The PDK used here is ASAP7 with modified .lib files: the timing, capacitance and power values were changed, while the .lef, .gds and wire RC files are unchanged. All results below are for the modified .lib, and differ from what the original PDK gives.

File: src/rtl/cpu_types_pkg.sv
// Shared types for the coherent L1 data cache.
// Covers the MSI line states, the frame layout and the controller states.
package cpu_types_pkg;

  typedef enum logic [1:0] {
    I = 2'b00,
    S = 2'b01,
    M = 2'b10
  } msi_t;

  typedef struct packed {
    msi_t        state;
    logic [29:0] tag;
    logic [31:0] data;
  } dcache_frame_t;

  typedef enum logic [2:0] {
    IDLE  = 3'd0,
    WB    = 3'd1,
    FETCH = 3'd2,
    SNOOP = 3'd3,
    FLUSH = 3'd4,
    DONE  = 3'd5
  } dcache_state_t;

  // The tag is stored right-aligned in 30 bits, so one frame layout works for any set count.
  function automatic logic [29:0] addr_tag(input logic [31:0] addr, input int unsigned idx_w);
    return 30'(addr >> (idx_w + 32'd2));
  endfunction

endpackage

File: src/rtl/dcache_frame_array.sv
// Direct-mapped frame storage for the data cache.
// It has one write port and two combinational read ports, one for the CPU and one for the snooper.
module dcache_frame_array
  import cpu_types_pkg::*;
#(
  parameter int SETS = 16,
  parameter int IW   = $clog2(SETS)
) (
  input  logic          CLK,
  input  logic          nRST,
  input  logic          wen,
  input  logic [IW-1:0] widx,
  input  dcache_frame_t wframe,
  input  logic [IW-1:0] cidx,
  output dcache_frame_t cframe,
  input  logic [IW-1:0] sidx,
  output dcache_frame_t sframe
);

  dcache_frame_t frames_r [SETS];

  // Frame storage, cleared to Invalid on reset
  always_ff @(posedge CLK, negedge nRST) begin
    if (!nRST) begin
      for (int i = 0; i < SETS; i++) begin
        frames_r[i] <= '0;
      end
    end else if (wen) begin
      frames_r[widx] <= wframe;
    end
  end

  assign cframe = frames_r[cidx];
  assign sframe = frames_r[sidx];

endmodule

File: src/rtl/coherent_dcache.sv
// Direct-mapped write-back L1 data cache with MSI snooping.
// It supplies data cache-to-cache, and on halt it writes back every Modified line.
module coherent_dcache
  import cpu_types_pkg::*;
#(
  parameter int CPUID = 0,
  parameter int SETS  = 16
) (
  input  logic        CLK,
  input  logic        nRST,
  input  logic        halt,
  input  logic        dmemREN,
  input  logic        dmemWEN,
  input  logic [31:0] dmemaddr,
  input  logic [31:0] dmemstore,
  output logic        dhit,
  output logic [31:0] dmemload,
  output logic        flushed,
  output logic        dREN,
  output logic        dWEN,
  output logic [31:0] daddr,
  output logic [31:0] dstore,
  input  logic [31:0] dload,
  input  logic        dwait,
  output logic        cctrans,
  output logic        ccwrite,
  input  logic        ccwait,
  input  logic        ccinv,
  input  logic [31:0] ccsnoopaddr
);

  localparam int IW = $clog2(SETS);
  localparam int TW = 30 - IW;
  localparam logic [IW-1:0] LAST_IDX = IW'(SETS - 1);

  if (CPUID < 0 || SETS < 2 || (SETS & (SETS - 1)) != 0) begin : g_param_check
    $error("coherent_dcache: CPUID must be >= 0 and SETS a power of two >= 2");
  end

  dcache_state_t state_r, ret_r;
  logic          inv_seen_r, flushed_r;
  logic [IW-1:0] flush_idx_r;

  dcache_frame_t cfr_s, sfr_s, wframe_s;
  logic          wen_s;
  logic [IW-1:0] widx_s, cpu_idx_s, req_idx_s, snp_idx_s;
  logic [29:0]   req_tag_s;
  logic          req_s, hit_s, idle_hit_s, victim_dirty_s, snp_hit_s;

  assign req_idx_s = dmemaddr[IW+1:2];
  assign req_tag_s = addr_tag(dmemaddr, IW);
  assign snp_idx_s = ccsnoopaddr[IW+1:2];
  assign cpu_idx_s = (state_r == FLUSH) ? flush_idx_r : req_idx_s;

  assign req_s          = dmemREN | dmemWEN;
  // Only an M line accepts a write; writing an S line is an upgrade miss.
  assign hit_s          = (cfr_s.tag == req_tag_s) &&
                          (dmemWEN ? (cfr_s.state == M) : (cfr_s.state != I));
  assign idle_hit_s     = (state_r == IDLE) && !ccwait && req_s && hit_s;
  assign victim_dirty_s = (cfr_s.state == M) && (cfr_s.tag != req_tag_s);
  assign snp_hit_s      = (sfr_s.state != I) && (sfr_s.tag == addr_tag(ccsnoopaddr, IW));
  assign flushed        = flushed_r;

  dcache_frame_array #(.SETS(SETS), .IW(IW)) u_array (
    .CLK    (CLK),
    .nRST   (nRST),
    .wen    (wen_s),
    .widx   (widx_s),
    .wframe (wframe_s),
    .cidx   (cpu_idx_s),
    .cframe (cfr_s),
    .sidx   (snp_idx_s),
    .sframe (sfr_s)
  );

  // Controller state machine: miss handling, snoop service and the flush walk
  always_ff @(posedge CLK, negedge nRST) begin
    if (!nRST) begin
      state_r     <= IDLE;
      ret_r       <= IDLE;
      inv_seen_r  <= 1'b0;
      flush_idx_r <= '0;
      flushed_r   <= 1'b0;
    end else begin
      case (state_r)
        IDLE: begin
          if (ccwait) begin
            state_r    <= SNOOP;
            ret_r      <= IDLE;
            inv_seen_r <= ccinv;
          end else if (req_s && !hit_s) begin
            state_r <= victim_dirty_s ? WB : FETCH;
          end else if (halt) begin
            state_r     <= FLUSH;
            flush_idx_r <= '0;
          end
        end
        WB: begin
          if (!dwait) state_r <= FETCH;
        end
        FETCH: begin
          if (ccwait) begin
            state_r    <= SNOOP;
            ret_r      <= IDLE;
            inv_seen_r <= ccinv;
          end else if (!dwait) begin
            state_r <= IDLE;
          end
        end
        SNOOP: begin
          if (ccwait) inv_seen_r <= inv_seen_r | ccinv;
          else        state_r    <= ret_r;
        end
        FLUSH: begin
          if (ccwait) begin
            state_r    <= SNOOP;
            ret_r      <= FLUSH;
            inv_seen_r <= ccinv;
          end else if (cfr_s.state != M || !dwait) begin
            if (flush_idx_r == LAST_IDX) begin
              state_r   <= DONE;
              flushed_r <= 1'b1;
            end else begin
              flush_idx_r <= flush_idx_r + IW'(1);
            end
          end
        end
        DONE: begin
          if (ccwait) begin
            state_r    <= SNOOP;
            ret_r      <= DONE;
            inv_seen_r <= ccinv;
          end
        end
        default: state_r <= IDLE;
      endcase
    end
  end

  // Frame update: store hit, victim invalidate, fill, snoop downgrade and flush clean
  always_comb begin
    wen_s    = 1'b0;
    widx_s   = cpu_idx_s;
    wframe_s = cfr_s;
    case (state_r)
      IDLE: begin
        if (idle_hit_s && dmemWEN) begin
          wen_s         = 1'b1;
          wframe_s.data = dmemstore;
        end else begin
          wen_s = 1'b0;
        end
      end
      WB: begin
        if (!dwait) begin
          wen_s          = 1'b1;
          wframe_s.state = I;
        end else begin
          wen_s = 1'b0;
        end
      end
      FETCH: begin
        if (!ccwait && !dwait) begin
          wen_s         = 1'b1;
          wframe_s.tag  = req_tag_s;
          wframe_s.data = dload;
          if (dmemWEN) wframe_s.state = M;
          else         wframe_s.state = S;
        end else begin
          wen_s = 1'b0;
        end
      end
      SNOOP: begin
        widx_s   = snp_idx_s;
        wframe_s = sfr_s;
        if (!ccwait && snp_hit_s) begin
          wen_s = 1'b1;
          if (inv_seen_r || ccinv)  wframe_s.state = I;
          else if (sfr_s.state == M) wframe_s.state = S;
          else                       wframe_s.state = sfr_s.state;
        end else begin
          wen_s = 1'b0;
        end
      end
      FLUSH: begin
        if (!ccwait && cfr_s.state == M && !dwait) begin
          wen_s          = 1'b1;
          wframe_s.state = I;
        end else begin
          wen_s = 1'b0;
        end
      end
      default: wen_s = 1'b0;
    endcase
  end

  // Datapath response and bus/coherence output decode
  always_comb begin
    dhit     = 1'b0;
    dmemload = 32'h0;
    dREN     = 1'b0;
    dWEN     = 1'b0;
    daddr    = 32'h0;
    dstore   = 32'h0;
    cctrans  = 1'b0;
    ccwrite  = 1'b0;
    case (state_r)
      IDLE: begin
        if (idle_hit_s) begin
          dhit     = 1'b1;
          dmemload = cfr_s.data;
        end else begin
          dhit = 1'b0;
        end
      end
      WB: begin
        dWEN   = 1'b1;
        daddr  = {cfr_s.tag[TW-1:0], req_idx_s, 2'b00};
        dstore = cfr_s.data;
      end
      FETCH: begin
        dREN    = 1'b1;
        cctrans = 1'b1;
        ccwrite = dmemWEN;
        daddr   = dmemaddr;
      end
      SNOOP: begin
        if (snp_hit_s && sfr_s.state == M) begin
          cctrans = 1'b1;
          dWEN    = 1'b1;
          daddr   = ccsnoopaddr;
          dstore  = sfr_s.data;
        end else begin
          cctrans = 1'b0;
        end
      end
      FLUSH: begin
        if (cfr_s.state == M) begin
          dWEN   = 1'b1;
          daddr  = {cfr_s.tag[TW-1:0], flush_idx_r, 2'b00};
          dstore = cfr_s.data;
        end else begin
          dWEN = 1'b0;
        end
      end
      default: dhit = 1'b0;
    endcase
  end

endmodule
File: config.mk
export PLATFORM = asap7
export DESIGN_NAME = coherent_dcache
export DESIGN_NICKNAME = d
export VERILOG_FILES = /design/src/rtl/cpu_types_pkg.sv /design/src/rtl/dcache_frame_array.sv /design/src/rtl/coherent_dcache.sv
export SDC_FILE = /design/constraint.sdc
export NUM_CORES = 2
export LEC_CHECK = 0
export ABC_AREA = 1
export BC_NLDM_LIB_FILES = /design/modified/asap7sc7p5t_AO_RVT_FF_nldm_211120.lib /design/modified/asap7sc7p5t_INVBUF_RVT_FF_nldm_220122.lib /design/modified/asap7sc7p5t_OA_RVT_FF_nldm_211120.lib /design/modified/asap7sc7p5t_SIMPLE_RVT_FF_nldm_211120.lib /design/modified/asap7sc7p5t_SEQ_RVT_FF_nldm_220123.lib
export BUFFER_PORTS_ARGS = -buffer_cell BUFx2_ASAP7_75t_R
export CORE_ASPECT_RATIO = 0.7
export CORE_MARGIN = 1.5
export CORE_UTILIZATION = 46
export CORNER = BC
export CTS_CLUSTER_SIZE = 12
export DETAILED_ROUTE_END_ITERATION = 16
export PLACE_DENSITY_LB_ADDON = 0.3
export SLEW_MARGIN = 10
export SYNTH_ARGS = -nofsm -noshare
export SYNTH_HDL_FRONTEND = slang
export SYNTH_SLANG_ARGS = --single-unit
File: constraint.sdc
# times in ps, capacitances in fF
create_clock -name CLK -period 330 [get_ports CLK]
set_input_delay 33 -clock CLK [delete_from_list [all_inputs] [get_ports CLK]]
set_output_delay 33 -clock CLK [all_outputs]
set_load 10 [all_outputs]
File: asap7_excerpts/config.mk
# Some lines of asap7/config.mk
# The design's config.mk overrides what is set with ?=.
export DONT_USE_CELLS          = *x1p*_ASAP7* *xp*_ASAP7*
export DONT_USE_CELLS          += SDF* ICG*
export MIN_ROUTING_LAYER       ?= M2
export MIN_CLK_ROUTING_LAYER   ?= M4
export MAX_ROUTING_LAYER       ?= M7
File: asap7_excerpts/tech.lef
# Some lines of asap7/lef/asap7_tech_1x_201209.lef
LAYER M1
  TYPE ROUTING ;
  DIRECTION VERTICAL ;
  PITCH 0.036 ;
  WIDTH 0.018 ;
END M1
LAYER M2
  TYPE ROUTING ;
  DIRECTION HORIZONTAL ;
  WIDTH 0.018 ;
  PITCH 0.045 0.036 ;
END M2
LAYER M3
  TYPE ROUTING ;
  DIRECTION VERTICAL ;
  PITCH 0.036 ;
  WIDTH 0.018 ;
END M3
LAYER M4
  TYPE ROUTING ;
  DIRECTION HORIZONTAL ;
  PITCH 0.048 ;
  WIDTH 0.024 ;
END M4
LAYER M5
  TYPE ROUTING ;
  DIRECTION VERTICAL ;
  PITCH 0.048 ;
  WIDTH 0.024 ;
END M5
LAYER M6
  TYPE ROUTING ;
  DIRECTION HORIZONTAL ;
  PITCH 0.064 ;
  WIDTH 0.032 ;
END M6
LAYER M7
  TYPE ROUTING ;
  DIRECTION VERTICAL ;
  PITCH 0.064 ;
  WIDTH 0.032 ;
  TYPE ROUTING ;
  DIRECTION VERTICAL ;
END M7
# Some lines of asap7/lef/asap7sc7p5t_28_R_1x_220121a.lef
SITE asap7sc7p5t
  CLASS CORE ;
  SIZE 0.054 BY 0.270 ;
END asap7sc7p5t
File: asap7_excerpts/setRC.tcl
# Some lines of asap7/setRC.tcl
# kohm/um and fF/um, for estimates until the routed wires are extracted.
set_layer_rc -layer M2 -resistance 4.62311E-02 -capacitance 1.84542E-01
set_layer_rc -layer M3 -resistance 3.63251E-02 -capacitance 1.53955E-01
set_layer_rc -layer M4 -resistance 2.03083E-02 -capacitance 1.89434E-01
set_layer_rc -layer M5 -resistance 1.93005E-02 -capacitance 1.71593E-01
set_layer_rc -layer M6 -resistance 1.18619E-02 -capacitance 1.76146E-01
set_layer_rc -layer M7 -resistance 1.25311E-02 -capacitance 1.47030E-01
set_wire_rc -signal -resistance 3.23151E-02 -capacitance 1.73323E-01
set_wire_rc -clock -resistance 5.13971E-02 -capacitance 1.44549E-01
File: asap7_excerpts/modified/cells.lib
/* modified .lib: these are not the original PDK's values */
/* Excerpt of the modified library that the flow read. It holds, for a selection of cell families,
   the type with the most instances after synthesis. Some cells of the worst setup path after layout
   are included. Delay tables are given for some arcs of that path, cut to the rows and columns near
   its slews and loads. Further tables are examples, with their first few index points only. All
   files have the units and conditions of the first. Other cells, attributes and tables are omitted.
   */
/* /design/modified/asap7sc7p5t_AO_RVT_FF_nldm_211120.lib (modified) */
library (asap7sc7p5t_AO_RVT_FF_nldm_211120) {
  delay_model : table_lookup;
  capacitive_load_unit (1,ff);
  leakage_power_unit : "1pW";
  time_unit : "1ps";
  voltage_unit : "1V";
  nom_voltage : 0.77;
  lu_table_template (delay_template_7x7_x1) {
    variable_1 : input_net_transition;
    variable_2 : total_output_net_capacitance;
  }
  power_lut_template (power_template_7x7_x1) {
    variable_1 : input_transition_time;
    variable_2 : total_output_net_capacitance;
  }
  cell (AOI21x1_ASAP7_75t_R) {
    area : 0.11664;
    leakage_power () {
      value : 82.4085;
    }
    pin (Y) {
      direction : output;
      function : "(!A1 * !B) + (!A2 * !B)";
      max_capacitance : 23.04;
      timing () {
        related_pin : "A1";
        timing_sense : negative_unate;
        timing_type : combinational;
        cell_rise (delay_template_7x7_x1) {
          index_1 ("5, 10, 20");
          index_2 ("1.44, 2.88, 5.76");
          values ( \
            "7.09321, 10.0852, 15.9229", \
            "7.95443, 10.9774, 16.849", \
            "9.39255, 12.7418, 18.6792" \
          );
        }
      }
      internal_power () {
        related_pin : "B";
        when : "(!A1 * !A2)";
        rise_power (power_template_7x7_x1) {
          index_1 ("5, 10");
          index_2 ("0.36, 0.72");
          values ( \
            "0.321552, 0.326286", \
            "0.316141, 0.318767" \
          );
        }
      }
    }
    pin (A1) {
      direction : input;
      capacitance : 1.02903;
    }
    pin (A2) {
      direction : input;
      capacitance : 0.904509;
    }
    pin (B) {
      direction : input;
      capacitance : 1.03054;
    }
  }
}
/* /design/modified/asap7sc7p5t_INVBUF_RVT_FF_nldm_220122.lib (modified) */
library (asap7sc7p5t_INVBUF_RVT_FF_nldm_211120) {
  lu_table_template (delay_template_7x7_x1) {
    variable_1 : input_net_transition;
    variable_2 : total_output_net_capacitance;
  }
  cell (BUFx2_ASAP7_75t_R) {
    area : 0.0729;
    leakage_power () {
      value : 95.6765;
    }
    pin (Y) {
      direction : output;
      function : "A";
      max_capacitance : 92.16;
    }
    pin (A) {
      direction : input;
      capacitance : 0.571272;
    }
  }
  cell (BUFx6f_ASAP7_75t_R) {
    area : 0.1458;
    pin (Y) {
      direction : output;
      function : "A";
      max_capacitance : 184.32;
      timing () {
        related_pin : "A";
        timing_sense : positive_unate;
        timing_type : combinational;
        cell_rise (delay_template_7x7_x1) {
          index_1 ("20, 40, 80");
          index_2 ("2.88, 5.76, 11.52, 23.04");
          values ( \
            "14.9846, 16.6601, 19.5262, 24.8434", \
            "18.3883, 20.1108, 23.0487, 28.364", \
            "22.8025, 24.6272, 27.6632, 32.9869" \
          );
        }
      }
    }
    pin (A) {
      direction : input;
      capacitance : 1.31983;
    }
  }
  cell (INVx1_ASAP7_75t_R) {
    area : 0.04374;
    leakage_power () {
      value : 48.272;
    }
    pin (Y) {
      direction : output;
      function : "!A";
      max_capacitance : 46.08;
      timing () {
        related_pin : "A";
        timing_sense : negative_unate;
        timing_type : combinational;
        cell_rise (delay_template_7x7_x1) {
          index_1 ("5, 10, 20");
          index_2 ("0.72, 1.44");
          values ( \
            "4.94214, 6.82132", \
            "6.34855, 8.42151", \
            "8.33889, 11.0924" \
          );
        }
      }
    }
    pin (A) {
      direction : input;
      capacitance : 0.546973;
    }
  }
}
/* /design/modified/asap7sc7p5t_OA_RVT_FF_nldm_211120.lib (modified) */
library (asap7sc7p5t_OA_RVT_FF_nldm_211120) {
  lu_table_template (delay_template_7x7_x1) {
    variable_1 : input_net_transition;
    variable_2 : total_output_net_capacitance;
  }
  power_lut_template (power_template_7x7_x1) {
    variable_1 : input_transition_time;
    variable_2 : total_output_net_capacitance;
  }
  cell (OA21x2_ASAP7_75t_R) {
    area : 0.10206;
    pin (Y) {
      direction : output;
      function : "(A1 * B) + (A2 * B)";
      max_capacitance : 92.16;
      timing () {
        related_pin : "A1";
        timing_sense : positive_unate;
        timing_type : combinational;
        cell_rise (delay_template_7x7_x1) {
          index_1 ("20, 40");
          index_2 ("1.44, 2.88");
          values ( \
            "14.4588, 16.2786", \
            "17.442, 19.3074" \
          );
        }
      }
    }
    pin (A1) {
      direction : input;
      capacitance : 0.742028;
    }
    pin (A2) {
      direction : input;
      capacitance : 0.778188;
    }
    pin (B) {
      direction : input;
      capacitance : 0.763585;
    }
  }
  cell (OAI21x1_ASAP7_75t_R) {
    area : 0.11664;
    leakage_power () {
      value : 72.3439;
    }
    pin (Y) {
      direction : output;
      function : "(!A1 * !A2) + (!B)";
      max_capacitance : 46.08;
      timing () {
        related_pin : "A1";
        timing_sense : negative_unate;
        timing_type : combinational;
        cell_fall (delay_template_7x7_x1) {
          index_1 ("5, 10");
          index_2 ("0.72, 1.44, 2.88");
          values ( \
            "4.14728, 5.25273, 7.3795", \
            "4.68714, 5.90638, 8.08063" \
          );
        }
      }
      internal_power () {
        related_pin : "B";
        when : "(!A1 * A2)";
        rise_power (power_template_7x7_x1) {
          index_1 ("5, 10");
          index_2 ("0.72, 1.44, 2.88");
          values ( \
            "0.434881, 0.44329, 0.454985", \
            "0.424807, 0.429881, 0.440602" \
          );
        }
      }
    }
    pin (A1) {
      direction : input;
      capacitance : 1.48705;
    }
    pin (A2) {
      direction : input;
      capacitance : 1.2947;
    }
    pin (B) {
      direction : input;
      capacitance : 1.65467;
    }
  }
}
/* /design/modified/asap7sc7p5t_SIMPLE_RVT_FF_nldm_211120.lib (modified) */
library (asap7sc7p5t_SIMPLE_RVT_FF_nldm_250407) {
  lu_table_template (delay_template_7x7) {
    variable_1 : input_net_transition;
    variable_2 : total_output_net_capacitance;
  }
  cell (AND2x2_ASAP7_75t_R) {
    area : 0.08748;
    cell_leakage_power : 102.356;
    leakage_power () {
      value : 102.356;
    }
    pin (Y) {
      direction : output;
      function : "(A * B)";
      max_capacitance : 92.16;
    }
    pin (A) {
      direction : input;
      capacitance : 0.605114;
    }
    pin (B) {
      direction : input;
      capacitance : 0.617402;
    }
  }
  cell (AND2x4_ASAP7_75t_R) {
    area : 0.1458;
    pin (Y) {
      direction : output;
      function : "(A * B)";
      max_capacitance : 184.32;
      timing () {
        related_pin : "B";
        timing_sense : positive_unate;
        timing_type : combinational;
        cell_fall (delay_template_7x7) {
          index_1 ("5, 10");
          index_2 ("2.88, 5.76, 11.52");
          values ( \
            "9.25269, 10.7851, 13.4057", \
            "10.3908, 11.9206, 14.5455" \
          );
        }
      }
    }
    pin (A) {
      direction : input;
      capacitance : 1.20727;
    }
    pin (B) {
      direction : input;
      capacitance : 1.16341;
    }
  }
  cell (NAND2x1_ASAP7_75t_R) {
    area : 0.08748;
    cell_leakage_power : 88.3576;
    leakage_power () {
      value : 88.3576;
    }
    pin (Y) {
      direction : output;
      function : "(!A) + (!B)";
      max_capacitance : 46.08;
      timing () {
        related_pin : "A";
        timing_sense : negative_unate;
        timing_type : combinational;
        cell_rise (delay_template_7x7) {
          index_1 ("5, 10");
          index_2 ("0.72, 1.44");
          values ( \
            "8.99573, 11.3184", \
            "10.897, 13.2335" \
          );
        }
      }
    }
    pin (A) {
      direction : input;
      capacitance : 1.29478;
    }
    pin (B) {
      direction : input;
      capacitance : 1.29666;
    }
  }
  cell (NOR2x1_ASAP7_75t_R) {
    area : 0.08748;
    cell_leakage_power : 66.9744;
    leakage_power () {
      value : 66.9744;
    }
    pin (Y) {
      direction : output;
      function : "(!A * !B)";
      max_capacitance : 46.08;
      timing () {
        related_pin : "B";
        timing_sense : negative_unate;
        timing_type : combinational;
        cell_rise (delay_template_7x7) {
          index_1 ("10, 20, 40");
          index_2 ("1.44, 2.88, 5.76");
          values ( \
            "6.31817, 8.87462, 13.8704", \
            "7.97468, 10.9668, 15.9874", \
            "10.1209, 14.0279, 20.1604" \
          );
        }
      }
    }
    pin (A) {
      direction : input;
      capacitance : 1.30733;
    }
    pin (B) {
      direction : input;
      capacitance : 1.32503;
    }
  }
  cell (TIEHIx1_ASAP7_75t_R) {
    area : 0.04374;
    cell_leakage_power : 1.44429;
    leakage_power () {
      value : 1.44429;
    }
    pin (H) {
      direction : output;
      function : "1";
    }
  }
}
/* /design/modified/asap7sc7p5t_SEQ_RVT_FF_nldm_220123.lib (modified) */
library (asap7sc7p5t_SEQ_RVT_FF_nldm_220123) {
  lu_table_template (delay_template_7x7) {
    variable_1 : input_net_transition;
    variable_2 : total_output_net_capacitance;
  }
  power_lut_template (passive_power_template_7x1) {
    variable_1 : input_transition_time;
  }
  cell (DFFASRHQNx1_ASAP7_75t_R) {
    area : 0.37908;
    leakage_power () {
      value : 236.432;
    }
    pin (QN) {
      direction : output;
      function : "IQN";
      max_capacitance : 46.08;
      timing () {
        related_pin : "CLK";
        timing_sense : non_unate;
        timing_type : rising_edge;
        cell_fall (delay_template_7x7) {
          index_1 ("5, 10");
          index_2 ("1.44, 2.88");
          values ( \
            "44.0804, 50.9647", \
            "45.7559, 52.641" \
          );
        }
      }
    }
    pin (CLK) {
      direction : input;
      capacitance : 0.392459;
      internal_power () {
        when : "(!D * !RESETN * !SETN * !QN)";
        rise_power (passive_power_template_7x1) {
          index_1 ("5, 10");
          values ( \
            "0.304395, 0.299991" \
          );
        }
      }
    }
    pin (D) {
      direction : input;
      capacitance : 0.486275;
    }
    pin (RESETN) {
      direction : input;
      capacitance : 0.626269;
    }
    pin (SETN) {
      direction : input;
      capacitance : 0.908279;
    }
    ff (IQN,IQNN) {
      clear : "!SETN";
      clocked_on : "CLK";
      next_state : "!D";
      preset : "!RESETN";
    }
  }
}
Results with the modified .lib:
# Use of the excerpt's cells after synthesis
[synth_cells_by_type]
columns = ["lib_cell", "n", "total_area_um2"]
rows = [
  ["AOI21x1", 2565, 299.182],
  ["INVx1", 1379, 60.317],
  ["DFFASRHQNx1", 1035, 392.348],
  ["OAI21x1", 691, 80.598],
  ["BUFx2", 657, 47.895],
  ["NOR2x1", 398, 34.817],
  ["OA21x2", 376, 38.375],
  ["AND2x2", 196, 17.146],
  ["BUFx6f", 56, 8.165],
  ["NAND2x1", 52, 4.549],
  ["AND2x4", 1, 0.146],
  ["TIEHIx1", 1, 0.044],
  ["other types (25)", 2265, 229.533],
  ["all cells", 9672, 1213.114],
]

# Cell delays on the worst setup path of the routed design
# With extracted wires. A load is pins plus wire; the timer also models wire resistance, so a delay can differ from the table's value at that load.
[layout_launch]
kind = "register to output"
launch_clock_arrival_ps = 82.4
[layout_arcs]
columns = ["lib_cell", "arc", "edge_in_out", "wire_delay_in_ps", "input_transition_ps", "fanout", "load_cap_fF", "cell_delay_ps", "out_arrival_ps"]
rows = [
  ["DFFASRHQNx1", "CLK to QN", "rise to fall", 0.0, 9.4, 3, 2.35, 49.8, 132.2],
  ["BUFx3", "A to Y", "fall to fall", 0.2, 26.7, 4, 3.61, 20.3, 152.7],
  ["AND2x4", "B to Y", "fall to fall", 0.2, 9.9, 6, 5.55, 11.6, 164.5],
  ["AOI21x1", "A2 to Y", "fall to rise", 0.3, 7.5, 4, 5.66, 16.0, 180.7],
  ["BUFx6f", "A to Y", "rise to rise", 1.3, 31.0, 7, 10.66, 18.6, 200.6],
  ["BUFx6f", "A to Y", "rise to rise", 6.2, 24.8, 10, 16.48, 20.2, 227.0],
  ["BUFx6f", "A to Y", "rise to rise", 5.1, 26.8, 3, 4.77, 17.1, 249.3],
  ["OAI21x1", "A1 to Y", "rise to fall", 0.1, 8.7, 1, 1.20, 5.3, 254.7],
  ["AOI21x1", "A1 to Y", "fall to rise", 0.1, 10.0, 1, 1.48, 8.0, 262.8],
  ["OAI21x1", "A2 to Y", "rise to fall", 0.1, 11.2, 1, 1.17, 5.9, 268.8],
  ["AOI21x1", "A1 to Y", "fall to rise", 0.1, 8.3, 3, 4.86, 14.1, 283.0],
  ["OA21x2", "A1 to Y", "rise to rise", 1.5, 30.1, 1, 1.59, 16.1, 300.6],
  ["NOR2x1", "B to Y", "rise to fall", 0.2, 6.9, 3, 7.45, 13.3, 314.0],
  ["NOR2x1", "B to Y", "fall to rise", 3.0, 31.4, 1, 1.73, 9.8, 326.8],
  ["AND2x2", "B to Y", "rise to rise", 0.3, 13.0, 1, 0.68, 10.7, 337.8],
  ["AND2x2", "B to Y", "rise to rise", 0.0, 4.3, 1, 0.80, 9.1, 347.0],
  ["AND4x2", "B to Y", "rise to rise", 0.1, 4.4, 3, 11.79, 25.0, 372.1],
  ["BUFx6f", "A to Y", "rise to rise", 8.3, 41.2, 6, 10.60, 20.9, 401.3],
  ["BUFx12f", "A to Y", "rise to rise", 4.6, 21.5, 6, 8.29, 16.1, 422.0],
  ["AND3x4", "A to Y", "rise to rise", 1.5, 10.2, 1, 3.11, 14.0, 437.5],
  ["BUFx12f", "A to Y", "rise to rise", 0.4, 8.5, 1, 10.55, 13.5, 451.4],
]
[layout_path_end]
arrival_ps = 452.8
required_time_ps = 297.0
slack_ps = -155.8

Results with the modified .lib:
==> results_dict.tcl <==
set metrics [dict create \
    synth.avg_cell_area_sq_um 0.125 \
    power.density_nw_per_um2 25900 \
    synth_fa_ha_area_share_pct 0 \
    gp_congestion 0.643 \
    detail_route.wirelength_um 42600 \
    slew_headroom_pct 14.3 \
    synth-seq-cells 1035 \
    start_util_pct 46.4 \
    endpoint_kind "output pin" \
    cts_buffers 96 \
    finalPower_uw 37100 \
    grt_util_all_layers_pct 16.7 \
    wire_per_inst_um 3.55 \
    synthTopCellsByCount "AOI21x1 (2565), INVx1 (1379), AO21x1 (1293), DFFASRHQNx1 (1035), OAI21x1 (691)" \
    path_class "register to output pin" \
    grt-ovfl-total 0 \
    status "finished, violations left" \
    yosys_warnings 1 \
    cts.root.buffer_cell "BUFx16f" \
    place_ws_ps -83.4 \
    arrival_ps 453 \
    insertedDiodeCount 0 \
    setup_slack_ps -156 \
    setup_viol 1131 \
    wl_m2_um 13000 \
    die_width_um 64.4 \
    timing.fmax_mhz 2060 \
    ant_nets 0 \
    grt_pass1_wl_um 60200 \
    viasPerCell 8.96 \
    period_minus_slack_ps 486 \
    crit_fanout 10 \
    drc 0 \
    num-fill-cells 12940 \
    cts_tree "built" \
    clock_latency_ps 90 \
    async_reset_ff_share_pct 100 \
    cap_violations 0 \
    yosys-top-cells-area "DFFASRHQNx1 (32%), AOI21x1 (25%), AO21x1 (9.3%)" \
    timing.final.crit_share_pct 147 \
    vdd_ir_drop_max_mv 13.0 \
    num_io_pins 238 \
    dr_wl_m3_um 20000 \
    required_ps 297 \
    htree_levels 3 \
    clkTransAtPathRegs_ps 9 \
    yosysTopAreaCell "DFFASRHQNx1" \
    finalMaxSlewViolations 0 \
    synth-compound-area-share_pct 48.3 \
    top_layer "M7" \
    hold_viol_final 0 \
    grt_pass1_vias 91911 \
    rsz0062_at_grt "true" \
    dieArea_sq_um 2960 \
    violations "setup timing" \
    nNetsFinal 11644 \
    synthXorXnorAreaFrac_pct 0 \
    synth_top_flop_cell "DFFASRHQNx1" \
    start_kind "register" \
    port-buffer-count 237 \
    drt-initial-drc-count 2119 \
    area_growth_pct 18.0 \
    ys_types 37 \
    via_count 107465 \
    synth_area_sq_um 1210 \
    cts.path.max_buffers 3 \
    row_count 158 \
    yosysTopAreaCellShare_pct 32.3 \
    skew_ps 17.0 \
    min_path_type "input port to async pin" \
    drive_gt1_share_pct 23.4 \
    synth.most_common_cell "AOI21x1" \
    firstDrtPassIters 5 \
    p_leak_uw 0.807 \
    synth_comb_area_leader "compound AO/OA/AOI/OAI gates" \
    yosysSeqAreaShare_pct 32.3 \
    fin_util_pct 54.7 \
    fin_hold_ws_ps 16.9 \
    die_y_um 46.0 \
    wl_m4_um 8090 \
    core_region_area_sq_um 2620 \
    synthCells 9672 \
    worst_pin_slew_ps 274 \
    synth_simple_gate_area_share_pct 7.30 \
    grt_max_degree 107 \
    place_hpwl_um 30100 \
    cts.sinks 1035 \
]
## power breakdown
| group | internal, uW | switching (uW) |
|---|---|---|
| registers | 6960 | 1150 |
| clock network | 4760 | 1830 |
| logic | 8980 | 13400 |
## registers in the layout, summed over array words and instances (netlist names)
signal and flops:
inv_seen_r 1, flushed 1, flush_idx_r 4, ret_r 2, u_array.frames_r 1024, state_r 3
## timing repair
item                       in CTS  in global routing
cloned                          9                  5
setup buffers                  28                 27
hold endpoints to repair     1525                  0
hold buffers                  219                  0
setup endpoints to repair    1131               1131
resized for setup             404                112
pin swaps                      25                 43
## worst max-delay path, cell delays in order, from the launching register on
cell         delay [ps]
DFFASRHQNx1          50
BUFx3                20
AND2x4               12
AOI21x1              16
BUFx6f               19
BUFx6f               20
BUFx6f               17
OAI21x1               5
AOI21x1               8
OAI21x1               6
AOI21x1              14
OA21x2               16
NOR2x1               13
NOR2x1               10
AND2x2               11
AND2x2                9
AND4x2               25
BUFx6f               21
BUFx12f              16
AND3x4               14
BUFx12f              13
## area by class of cell
| cell class | count | area [sq um] | area share (%) |
|---|---|---|---|
| Inverter | 1392 | 63.0 | 4.41 |
| Tap cell | 476 | 13.9 | 0.970 |
| Clock inverter | 8 | 3.56 | 0.249 |
| Clock buffer | 96 | 41.9 | 2.93 |
| Multi-Input combinational cell | 6228 | 680 | 47.5 |
| Timing Repair Buffer | 1720 | 191 | 13.4 |
| Sequential cell | 1035 | 392 | 27.4 |
| Tie cell | 1035 | 45.3 | 3.16 |
## layer usage
| metal | vias to the layer above | track usage, % |
|---|---|---|
| M3 | 11502 | 32.8 |
| M4 | 1142 | 7.27 |
| M1 | 35348 | - |
| M6 | 8 | 0.0145 |
| M7 | - | 0.276 |
| M2 | 59428 | 38.6 |
| M5 | 37 | 3.32 |
## through the flow
step	setup TNS, ps	std cells	instance area (sq um)
floorplan	-25250	10706	1290
CTS	-104496	11959	1420
finish	-115141	11990	1430
detailed placement	-78780	11599	1340
global placement	-76509	11599	1340
global route	-123312	11990	1430
## cells by family (layout without fill, tap and decap cells)
family	count (synthesis)	count (layout)
flip-flops	1035	1035
AO/OA/AOI/OAI	5291	5291
buffers and inverters	2408	3216
other	1	1035
AND/OR/NAND/NOR	937	937
## final timing paths
check / start / depth (start not counted) / to / slack (ps)
setup / recovery: state_r[1]$_DFFE_PN0P_ / 20 / dmemload[25] / -156
hold / removal: nRST / 6 / u_array.frames_r[1015]$_DFFE_PN0P_ / 17
setup reg to reg: state_r[1]$_DFFE_PN0P_ / 25 / u_array.frames_r[276]$_DFFE_PN0P_ / -111
hold reg to reg: flushed$_DFFE_PN0P_ / 2 / flushed$_DFFE_PN0P_ / 45
max in group asynchronous: nRST / 7 / u_array.frames_r[468]$_DFFE_PN0P_ / 143
min in group CLK: dload[24] / 8 / u_array.frames_r[856]$_DFFE_PN0P_ / 18
## cell usage in the layout, fill, tap and decap left out, types with 75 or more instances in the layout
cell         instances
BUFx6f             537
AOI21x1           2565
OAI21x1            691
AND3x1             146
INVx1             1308
DFFASRHQNx1       1035
AO21x1            1289
BUFx3              728
OA21x2             376
BUFx24              96
AND2x2             182
OA211x2            140
BUFx12f             75
NOR2x1             383
BUFx2              353
AOI221x1            87
TIEHIx1           1035
Power figures use the tool's default switching activity.
